--- config.mk ---
export PLATFORM = asap7
export DESIGN_NAME = or_16x1
export DESIGN_NICKNAME = d
export VERILOG_FILES = /design/src/rtl/alu_pkg.sv /design/src/rtl/or_16x1_or2_cell.sv /design/src/rtl/or_16x1.sv
export SDC_FILE = /design/constraint.sdc
export NUM_CORES = 1
export LEC_CHECK = 0
export ABC_AREA = 1
export BUFFER_PORTS_ARGS = -buffer_cell BUFx2_ASAP7_75t_R
export CAP_MARGIN = 5
export CELL_PAD_IN_SITES_DETAIL_PLACEMENT = 1
export CELL_PAD_IN_SITES_GLOBAL_PLACEMENT = 1
export CORE_AREA = 1.5 1.5 5.6 5.8
export CORNER = BC
export DETAILED_ROUTE_END_ITERATION = 8
export DIE_AREA = 0 0 7.1 7.3
export PLACE_DENSITY = 0.69
export REMOVE_ABC_BUFFERS = 1
export SKIP_LAST_GASP = 1
export SLEW_MARGIN = 20
export SYNTH_ARGS = -nofsm -noshare
export SYNTH_HDL_FRONTEND = slang
export SYNTH_SLANG_ARGS = --single-unit
--- constraint.sdc ---
# times in ps, capacitances in fF
create_clock -name clk -period 80 [get_ports clk]
set_input_delay 8 -clock clk [delete_from_list [all_inputs] [get_ports clk]]
set_output_delay 8 -clock clk [all_outputs]
set_load 3 [all_outputs]
--- src/rtl/alu_pkg.sv ---
// Constants and helpers shared by the Kolache ALU blocks.
package alu_pkg;

  localparam int unsigned OperandWidth = 8;

  // Number of leaves in the smallest power-of-two tree with at least n inputs.
  function automatic int unsigned tree_leaves(input int unsigned n);
    int unsigned leaves;
    leaves = 1;
    while (leaves < n) leaves = leaves << 1;
    return leaves;
  endfunction

endpackage

--- src/rtl/or_16x1_or2_cell.sv ---
// Two-input OR cell used as the building block of the reduction tree.
module or2_cell (
  input  logic x,
  input  logic y,
  output logic a
);

  assign a = x | y;

endmodule

--- src/rtl/or_16x1.sv ---
// 2*WIDTH-input OR reduction with a registered result, valid strobe and sticky any-one flag.
module or_16x1
  import alu_pkg::*;
#(
  parameter int unsigned WIDTH = OperandWidth
) (
  input  logic             clk,
  input  logic             rst,
  input  logic [WIDTH-1:0] a,
  input  logic [WIDTH-1:0] b,
  input  logic             in_valid,
  input  logic             clr,
  output logic             y,
  output logic             y_q,
  output logic             out_valid,
  output logic             sticky
);

  localparam int unsigned NumIn  = 2 * WIDTH;
  localparam int unsigned Leaves = tree_leaves(NumIn);

  logic [NumIn-1:0] cat;
  // Heap layout: node 0 is the root, node k has children 2k+1 and 2k+2,
  // leaves occupy indices Leaves-1 .. 2*Leaves-2.
  logic [2*Leaves-2:0] node;

  assign cat = {a, b};

  for (genvar j = 0; j < Leaves; j++) begin : g_leaf
    if (j < NumIn) begin : g_used
      assign node[Leaves-1+j] = cat[j];
    end else begin : g_pad
      assign node[Leaves-1+j] = 1'b0;
    end
  end

  for (genvar k = 0; k < Leaves - 1; k++) begin : g_cell
    or2_cell u_or2 (
      .x (node[2*k+1]),
      .y (node[2*k+2]),
      .a (node[k])
    );
  end

  assign y = node[0];

  logic res_d, res_q;
  logic vld_d, vld_q;
  logic sticky_d, sticky_q;

  always_comb begin
    res_d    = in_valid ? y : res_q;
    vld_d    = in_valid;
    // Clear has priority over a same-cycle set.
    sticky_d = clr ? 1'b0 : (sticky_q | (in_valid & y));
  end

  always_ff @(posedge clk or posedge rst) begin
    if (rst) begin
      res_q    <= 1'b0;
      vld_q    <= 1'b0;
      sticky_q <= 1'b0;
    end else begin
      res_q    <= res_d;
      vld_q    <= vld_d;
      sticky_q <= sticky_d;
    end
  end

  assign y_q       = res_q;
  assign out_valid = vld_q;
  assign sticky    = sticky_q;

endmodule

==> results of run 1 <==
power by group:
| part | internal, W | switching, W | total (W) |
|---|---|---|---|
| combinational | 0.0000618 | 0.0000330 | 0.0000948 |
| sequential | 0.0000490 | 0.00000173 | 0.0000508 |
| clock | 0.0000651 | 0.0000295 | 0.0000946 |
per-stage QoR:
step | power [W] | instances | utilization [%] | setup TNS, ps | hold slack [ps]
floorplan | 0.0000718 | 28 | - | 0 | -1.97
global placement | 0.000101 | 81 | 36.1 | -31.8 | 12.8
detailed placement | 0.000102 | 81 | 36.1 | -32.3 | 12.7
CTS | 0.000225 | 95 | 48.7 | -58.8 | 2.93
global route | 0.000250 | 95 | 54.2 | -71.4 | 3.68
finish | 0.000240 | 95 | 54.2 | -54.8 | 3.44
cells by family (layout without fill, tap and decap cells):
logic type / count (synthesis) / count (layout)
buffers and inverters: 4 / 41
AND/OR/NAND/NOR: 15 / 15
AO/OA/AOI/OAI: 3 / 3
flip-flops: 3 / 3
other: 1 / 3
repair_timing:
item,4_1_cts,5_1_grt
pin swaps,15,14
setup buffers,4,2
resized for setup,41,23
hold endpoints to repair,6,0
hold buffers,6,0
endpoints found under the setup margin,4,6
worst min-delay path, delay by kind of cell:
family | cells | cell delay (ps)
compound gates | 1 | 6
buf+inv | 2 | 25
flip-flops by register name, indices dropped and copies added (netlist names):
signal,flops
out_valid,1
sticky,1
y_q,1
per-layer routing:
layer  global-route usage (%)  up-vias
M3                       5.23       29
M7                          0        -
M5                       2.29        0
M6                          0        0
M2                       4.42      159
M1                          -      150
M4                       2.84       12
synth_stat cells:
| master | instances | area share, % |
|---|---|---|
| AND2x2_ASAP7_75t_R | 2 | 5.3 |
| DFFASRHQNx1_ASAP7_75t_R | 3 | 35 |
| AND2x4_ASAP7_75t_R | 2 | 8.9 |
| NOR2x1_ASAP7_75t_R | 8 | 21 |
| OAI21x1_ASAP7_75t_R | 2 | 7.1 |
| TIEHIx1_ASAP7_75t_R | 1 | 1.3 |
| AOI21x1_ASAP7_75t_R | 1 | 3.6 |
| NAND2x2_ASAP7_75t_R | 2 | 8.9 |
| INVx1_ASAP7_75t_R | 4 | 5.3 |
| OR2x4_ASAP7_75t_R | 1 | 3.6 |
layout by cell type, fill, tap and decap left out:
cell type	Yosys	final
BUFx6f_ASAP7_75t_R	0	16
BUFx2_ASAP7_75t_R	0	13
NOR2x2_ASAP7_75t_R	0	8
BUFx3_ASAP7_75t_R	0	7
INVx1_ASAP7_75t_R	4	4
AND2x4_ASAP7_75t_R	2	4
DFFASRHQNx1_ASAP7_75t_R	3	3
TIEHIx1_ASAP7_75t_R	1	3
NAND2x2_ASAP7_75t_R	2	2
OAI21x1_ASAP7_75t_R	2	2
OR2x6_ASAP7_75t_R	0	1
AOI21x1_ASAP7_75t_R	1	1
BUFx4f_ASAP7_75t_R	0	1
area by class of cell:
| type | instances | area (sq um) |
|---|---|---|
| Fill cell | 128 | 7.51 |
| Inverter | 4 | 0.175 |
| Tap cell | 30 | 0.875 |
| Timing Repair Buffer | 33 | 3.72 |
| Sequential cell | 3 | 1.14 |
| Multi-Input combinational cell | 18 | 2.57 |
| Tie cell | 3 | 0.131 |
| Clock buffer | 4 | 0.292 |
worst paths after layout:
kind,to,cells past startpoint
min,y_q,3
min reg2reg,sticky,2
max in group asynchronous,y_q,4
min in group asynchronous,out_valid,4
max,y_q,2
max reg2reg,y_q,2
==> results.cfg, run 1 <==
[sta]
relSlewSlack_pct = 93.3
maxClockFrequency_mhz = 10200
final-max-slew-violation-count = 0
setup_viol = 4
grt_setup_unrepaired = true
skew_ps = 0
worstMarginPinSlew_ps = 21.5
timing.final.crit_share_pct = 123
setup_slack_ps = -18.5
final_period_minus_worst_setup_slack_ps = 98.5
total_count_of_hold_check_failures_in_the_final_report = 0

[route]
routed-via-count = 350
m4WireLength_microns = 17
detailroute.wirelength.m3_microns = 45
dr.max_layer_used = M5
detailed_route_wire_length_microns = 104
drc = 0
routed_via_density = 3.68
wirelength_m2_microns = 28
drt-initial-drc-count = 1
postRouteAntennaNets = 0
wire_per_inst_microns = 1.09
drt_pre_antenna_iters = 2

[worst_setup_path]
slowest_delay_ps = 41
crit_path_max_fanout = 2
crit_required_ps = 72
timing.critical_path.buf_inv = 2
worstSetupPathType = flip-flop to output pin
cp_slowest_cell = DFFASRHQNx1_ASAP7_75t_R
timing.rr.start = y_q
critical_path.cell_chain = INVx1 -> BUFx3
reg2reg_setup_slack_ps = 0.9
critical_path_arrival_ps = 90
cp-start-kind = flip-flop
crit_path_end_kind = output pin
critPathLaunch = y_q
timing.critical_path.max_delay_family = flip-flops

[run_status]
run_status = complete, but fails checks
violations_in_the_final_reports = negative setup slack

[place]
routabilityCongestion = 0.457
detailedPlace.worstSlack_ps = -18.2
placedInstanceArea_sq_um = 5.92
numPortBuffers = 23
place_hpwl_microns = 85.9

[final_layout]
n_antenna_cell = 0
number_of_nets_at_the_end_of_the_flow = 86
final_design_area_no_fill_sq_um = 8.89
drive_above_1_share_pct = 80.0
area_added_between_synthesis_and_finish_pct = 171

[floorplan]
design.portCount = 24
row_count = 15
die-area_sq_um = 51.8
die_height_microns = 7.30
initial_core_utilization_pct = 20.0
design.core.area_sq_um = 16.4
die_width_microns = 7.10

[logic_synthesis]
synth_xor_area_share_pct = 0
adder_and_majority_cell_fraction_of_the_synthesized_area_pct = 0
main_combinational_cell_family_by_area_after_synthesis = simple AND/OR/NAND/NOR gates
yosysWarningCount = 1
synthesis.area_sq_um = 3.28
synth.avg_cell_area_sq_um = 0.126
postSynthCellCount = 26
postSynthRegisterBits = 3
yosysSeqAreaShare_pct = 34.7
synth-compound-area-share_pct = 10.7
synth.lib_cells_used.distinct = 10
share_of_synthesized_cell_area_in_and_or_nand_and_nor_gates_pct = 48.0

[clock_network]
cts_buffer_depth = 2
worst_setup_hold_path_clk_slew_ps = 7
tritoncts = built
cts_root_buffer = BUFx2_ASAP7_75t_R
worst_skew_pair_later_pin_latency_ps = 25
cts_inserted_buffers = 3
sinks_on_the_clock_net = 3
number_of_h_tree_levels = 1

[global_routing]
grt_pass1_wl_microns = 178
track_usage_pct = 2.94
vias_in_the_first_global_route = 431
grt_start_max_net_pins = 4
overflow = 0

[pwr]
ir_worst_vdd_mv = 5.34
power-per-cell-area_nw_per_um2 = 27000
p_leak_nw = 6.10

[min_path]
min_path_type = input pin to flip-flop
timing.hold.worst.start = in_valid

[run]
timing.max_cap.violations = 0
Power figures use the tool's default switching activity.
==> run 2: changes to the inputs <==
- MAX_ROUTING_LAYER: unset -> M5
==> results.cfg, run 2 (same netlist as run 1, synthesis figures left out) <==
[clock_network]
worst_skew_pair_later_pin_latency_ps = 25
cts_buffer_depth = 2
sinks_on_the_clock_net = 3
cts_inserted_buffers = 3
worst_setup_hold_path_clk_slew_ps = 7
number_of_h_tree_levels = 1
tritoncts = built
cts_root_buffer = BUFx2_ASAP7_75t_R

[sta]
setup_viol = 5
setup_slack_ps = -18.2
final_period_minus_worst_setup_slack_ps = 98.2
timing.final.crit_share_pct = 123
worstMarginPinSlew_ps = 20.8
relSlewSlack_pct = 93.5
skew_ps = 0
total_count_of_hold_check_failures_in_the_final_report = 0
maxClockFrequency_mhz = 10200
grt_setup_unrepaired = true
final-max-slew-violation-count = 0

[place]
routabilityCongestion = 0.484
placedInstanceArea_sq_um = 5.92
dpl.cell_count = 81
place_hpwl_microns = 88
numPortBuffers = 23

[worst_setup_path]
worstSetupPathType = flip-flop to output pin
crit_path_end_kind = output pin
timing.critical_path.max_delay_family = flip-flops
critical_path_arrival_ps = 90
slowest_delay_ps = 41
crit_path_max_fanout = 2
timing.critical_path.buf_inv = 2
crit_required_ps = 72
cp-start-kind = flip-flop
critical_path.cell_chain = INVx1 -> BUFx3
cp_slowest_cell = DFFASRHQNx1_ASAP7_75t_R

[route]
wirelength_m2_microns = 25
drt-initial-drc-count = 0
detailroute.wirelength.m3_microns = 45
detailed_route_wire_length_microns = 104
drt_pre_antenna_iters = 1
dr.max_layer_used = M5
routed-via-count = 378
postRouteAntennaNets = 0
wire_per_inst_microns = 1.08
m4WireLength_microns = 22
routed_via_density = 3.94
drc = 0

[global_routing]
vias_in_the_first_global_route = 427
grt_pass1_wl_microns = 174
track_usage_pct = 3.76
overflow = 0
grt_start_max_net_pins = 4

[floorplan]
design.core.area_sq_um = 16.4
initial_core_utilization_pct = 20.0
die-area_sq_um = 51.8
die_height_microns = 7.30
design.portCount = 24
die_width_microns = 7.10
row_count = 15

[final_layout]
drive_above_1_share_pct = 80.3
area_added_between_synthesis_and_finish_pct = 174
layout_common_cells = 16 x BUFx6f_ASAP7_75t_R, 13 x BUFx2_ASAP7_75t_R, 8 x NOR2x2_ASAP7_75t_R, 8 x BUFx3_ASAP7_75t_R
finalCoreUtilization_pct = 54.8
mostFrequentLayoutCell = BUFx6f_ASAP7_75t_R
n_fill_cell = 127
final_design_area_no_fill_sq_um = 8.98
number_of_nets_at_the_end_of_the_flow = 87
finalNonFillerCells = 96
n_antenna_cell = 0

[run_status]
run_status = complete, but fails checks
violations_in_the_final_reports = negative setup slack

[pwr]
switchingPower_w = 0.0000641
switching_share_pct = 26.5
ir_worst_vdd_mv = 4.99
power-per-cell-area_nw_per_um2 = 26900
combPwrFrac_pct = 40.1
p_leak_nw = 6.18
share_seq_of_total_power_pct = 21.0
power.clock.fraction_pct = 38.9
power.internal_w = 0.000178

[min_path]
min_path_type = input pin to flip-flop

[run]
timing.max_cap.violations = 0
==> run 2: path summary, 6_finish.rpt <==
kind / start / endpoint / slack (ps) / cells past startpoint
max reg2reg: sticky / sticky / -10 / 3
min: in_valid / y_q / 4 / 3
max in group asynchronous: rst / y_q / 61 / 4
min reg2reg: y_q / y_q / 49 / 2
min in group asynchronous: rst / sticky / 8 / 4
max: sticky / sticky / -18 / 2
==> run 2: repair_timing <==
action,4_1_cts,5_1_grt
pin swaps,15,12
gates cloned,0,0
hold buffers,6,0
setup endpoints to repair,4,5
endpoints found under the hold margin,6,0
gates resized for setup,39,25
setup buffers,4,1
==> run 2: metrics by stage <==
step | worst slack [ps] | power [W] | TNS [ps] | hold WS (ps)
floorplan | 6.98 | 0.0000718 | 0 | -1.97
global placement | -18.0 | 0.000101 | -32.0 | 12.7
detailed placement | -18.0 | 0.000102 | -32.9 | 12.8
CTS | -19.3 | 0.000224 | -58.6 | 2.90
global route | -21.3 | 0.000249 | -78.0 | 4.58
finish | -18.2 | 0.000242 | -64.1 | 4.03
==> run 2: final cells by class <==
| class | count | area, sq um | share of cell area [%] |
|---|---|---|---|
| well taps | 30 | 0.875 | 9.74 |
| multi-input cells | 18 | 2.57 | 28.6 |
| tie cells | 3 | 0.131 | 1.46 |
| inverters | 4 | 0.175 | 1.95 |
| repair buffers | 34 | 3.81 | 42.4 |
| flip-flops and latches | 3 | 1.14 | 12.7 |
| clock buffers | 4 | 0.292 | 3.25 |
==> run 2: power groups by stage <==
stage,Combinational [W],Clock [W],Sequential (W)
CTS,0.0000759,0.0000969,0.0000507
detailed placement,0.0000500,0,0.0000519
finish,0.0000969,0.0000941,0.0000507
global route,0.000100,0.0000981,0.0000509
global placement,0.0000493,0,0.0000519
floorplan,0.0000201,0,0.0000517
==> run 2: worst min-delay path, cell delays in order <==
cell                 delay, ps
BUFx2_ASAP7_75t_R           10
BUFx2_ASAP7_75t_R           15
OAI21x1_ASAP7_75t_R          6
==> run 2: layer usage <==
metal	vias to the layer above	GRT usage, %
M7	-	-
M2	173	3.93
M5	0	1.87
M3	41	5.55
M4	11	3.08
M6	0	-
M1	153	-
==> run 3: changes to the inputs <==
- PLACE_DENSITY: 0.69 -> 0.67
- SKIP_LAST_GASP: 1 -> unset
- clock period: 80 -> 95 ps (I/O delays scaled with it)
==> results.cfg, run 3 (same netlist as run 1, synthesis figures left out) <==
[run_status]
run_status = complete, but fails checks
violations_in_the_final_reports = negative setup slack

[worst_setup_path]
timing.rr.start = y_q
timing.reg2reg.worst_path_depth = 2
crit_path_end_kind = output pin
worstSetupPathType = flip-flop to output pin
critical_path_arrival_ps = 91
cp-start-kind = flip-flop
crit_path_max_fanout = 2
reg2reg_setup_slack_ps = 15
worstReg2RegEnd = y_q
crit_required_ps = 86

[sta]
final_period_minus_worst_setup_slack_ps = 101
relSlewSlack_pct = 93.5
timing.final.crit_share_pct = 106
grt_setup_unrepaired = true
setup_slack_ps = -5.98
skew_ps = 0
whs_ps = 4.97
total_count_of_hold_check_failures_in_the_final_report = 0
setup_viol = 2
final-max-slew-violation-count = 0
worstMarginPinSlew_ps = 20.7
maxClockFrequency_mhz = 9900

[route]
wire_per_inst_microns = 1.02
detailed_route_wire_length_microns = 97
detailroute.wirelength.m3_microns = 39
postRouteAntennaNets = 0
m4WireLength_microns = 14
routed_via_density = 3.76
routed-via-count = 357
drt_pre_antenna_iters = 1
drc = 0
wirelength_m2_microns = 29
drt-initial-drc-count = 0

[final_layout]
drive_above_1_share_pct = 67.7
multi_input_gate_area_sq_um = 1.98
mostFrequentLayoutCell = BUFx2_ASAP7_75t_R
area_added_between_synthesis_and_finish_pct = 119
number_of_nets_at_the_end_of_the_flow = 86
area.sequential_sq_um = 1.14
n_antenna_cell = 0
n_fill_cell = 134
layout_common_cells = 29 x BUFx2_ASAP7_75t_R, 8 x NOR2x1_ASAP7_75t_R, 7 x BUFx3_ASAP7_75t_R, 4 x INVx1_ASAP7_75t_R

[pwr]
power.clock.fraction_pct = 45.6
share_seq_of_total_power_pct = 24.5
combPwrFrac_pct = 29.9
switching_share_pct = 27.5
switchingPower_w = 0.0000480
power.internal_w = 0.000127
ir_worst_vdd_mv = 4.91
power-per-cell-area_nw_per_um2 = 24300
p_leak_nw = 4.22

[place]
numPortBuffers = 23
detailedPlace.worstSlack_ps = -6.47
place_hpwl_microns = 85.6
routabilityCongestion = 0.491

[clock_network]
sinks_on_the_clock_net = 3
tritoncts = built
cts_root_buffer = BUFx2_ASAP7_75t_R
number_of_h_tree_levels = 1
worst_setup_hold_path_clk_slew_ps = 7
cts_buffer_depth = 2
cts_inserted_buffers = 3
worst_skew_pair_later_pin_latency_ps = 25

[min_path]
min_to = y_q
holdPathStages = 3
min_path_type = input pin to flip-flop
timing.hold.worst.start = in_valid

[floorplan]
row_count = 15
design.core.area_sq_um = 16.4
die_height_microns = 7.30
initial_core_utilization_pct = 20.0
die_width_microns = 7.10
design.portCount = 24
die-area_sq_um = 51.8

[global_routing]
track_usage_pct = 3.61
overflow = 0
grt_pass1_wl_microns = 164
grt_start_max_net_pins = 4
vias_in_the_first_global_route = 432

[run]
timing.max_cap.violations = 0
[run 3: layout make-up]
cell class              instances  share of cell area [%]
clock buffers                   4                    4.07
inverters                       4                    2.44
multi-input cells              18                    27.6
flip-flops and latches          3                    15.9
well taps                      30                    12.2
tie cells                       3                    1.83
repair buffers                 33                    36.0
[run 3: critical path, cell delays in order (launching register included)]
cell,delay [ps]
DFFASRHQNx1_ASAP7_75t_R,42
INVx1_ASAP7_75t_R,9
BUFx3_ASAP7_75t_R,15
[run 3: worst max-delay path by stage]
stage / to / cells past startpoint / start
6_report: y_q / 2 / y_q
5_1_grt: y_q / 2 / y_q
4_1_cts: y_q / 2 / y_q
3_5_place_dp: y / 6 / a[2]
3_3_place_gp: y / 6 / a[4]
2_1_floorplan: sticky / 5 / b[2]
[run 3: metrics by stage]
step / area (sq um) / instances / util, % / power [W] / TNS [ps]
floorplan: 3.37 / 28 / - / 0.0000605 / 0
detailed placement: 5.92 / 81 / 36.1 / 0.0000857 / -6.47
global route: 7.17 / 95 / 43.7 / 0.000182 / -21.2
CTS: 7.09 / 94 / 43.2 / 0.000176 / -11.7
global placement: 5.92 / 81 / 36.1 / 0.0000853 / -6.14
finish: 7.17 / 95 / 43.7 / 0.000175 / -10.7
[run 3: repair_timing]
| item | 4_1_cts | 5_1_grt |
|---|---|---|
| endpoints found under the setup margin | 4 | 4 |
| pin swaps | 4 | 2 |
| hold endpoints to repair | 6 | 0 |
| resized for setup | 7 | 0 |
| setup buffers | 3 | 1 |
| hold buffers | 6 | 0 |
| gates cloned | 0 | 0 |
[run 3: layer usage]
metal  up-vias  share of wire (%)  track usage, %
M2         164                 30            4.21
M4          14                 14            2.27
M7           -                  0               -
M6           0                  0               -
M3          29                 40            4.73
M1         150                  -               -
M5           0                 14            2.80
[run 3: power by group through the flow]
stage	Clock, W	Combinational [W]	Sequential, W
3_5_place_dp	0	0.0000419	0.0000438
6_report	0.0000796	0.0000522	0.0000428
3_3_place_gp	0	0.0000416	0.0000437
4_1_cts	0.0000812	0.0000525	0.0000428
5_1_grt	0.0000838	0.0000550	0.0000429
2_1_floorplan	0	0.0000170	0.0000435
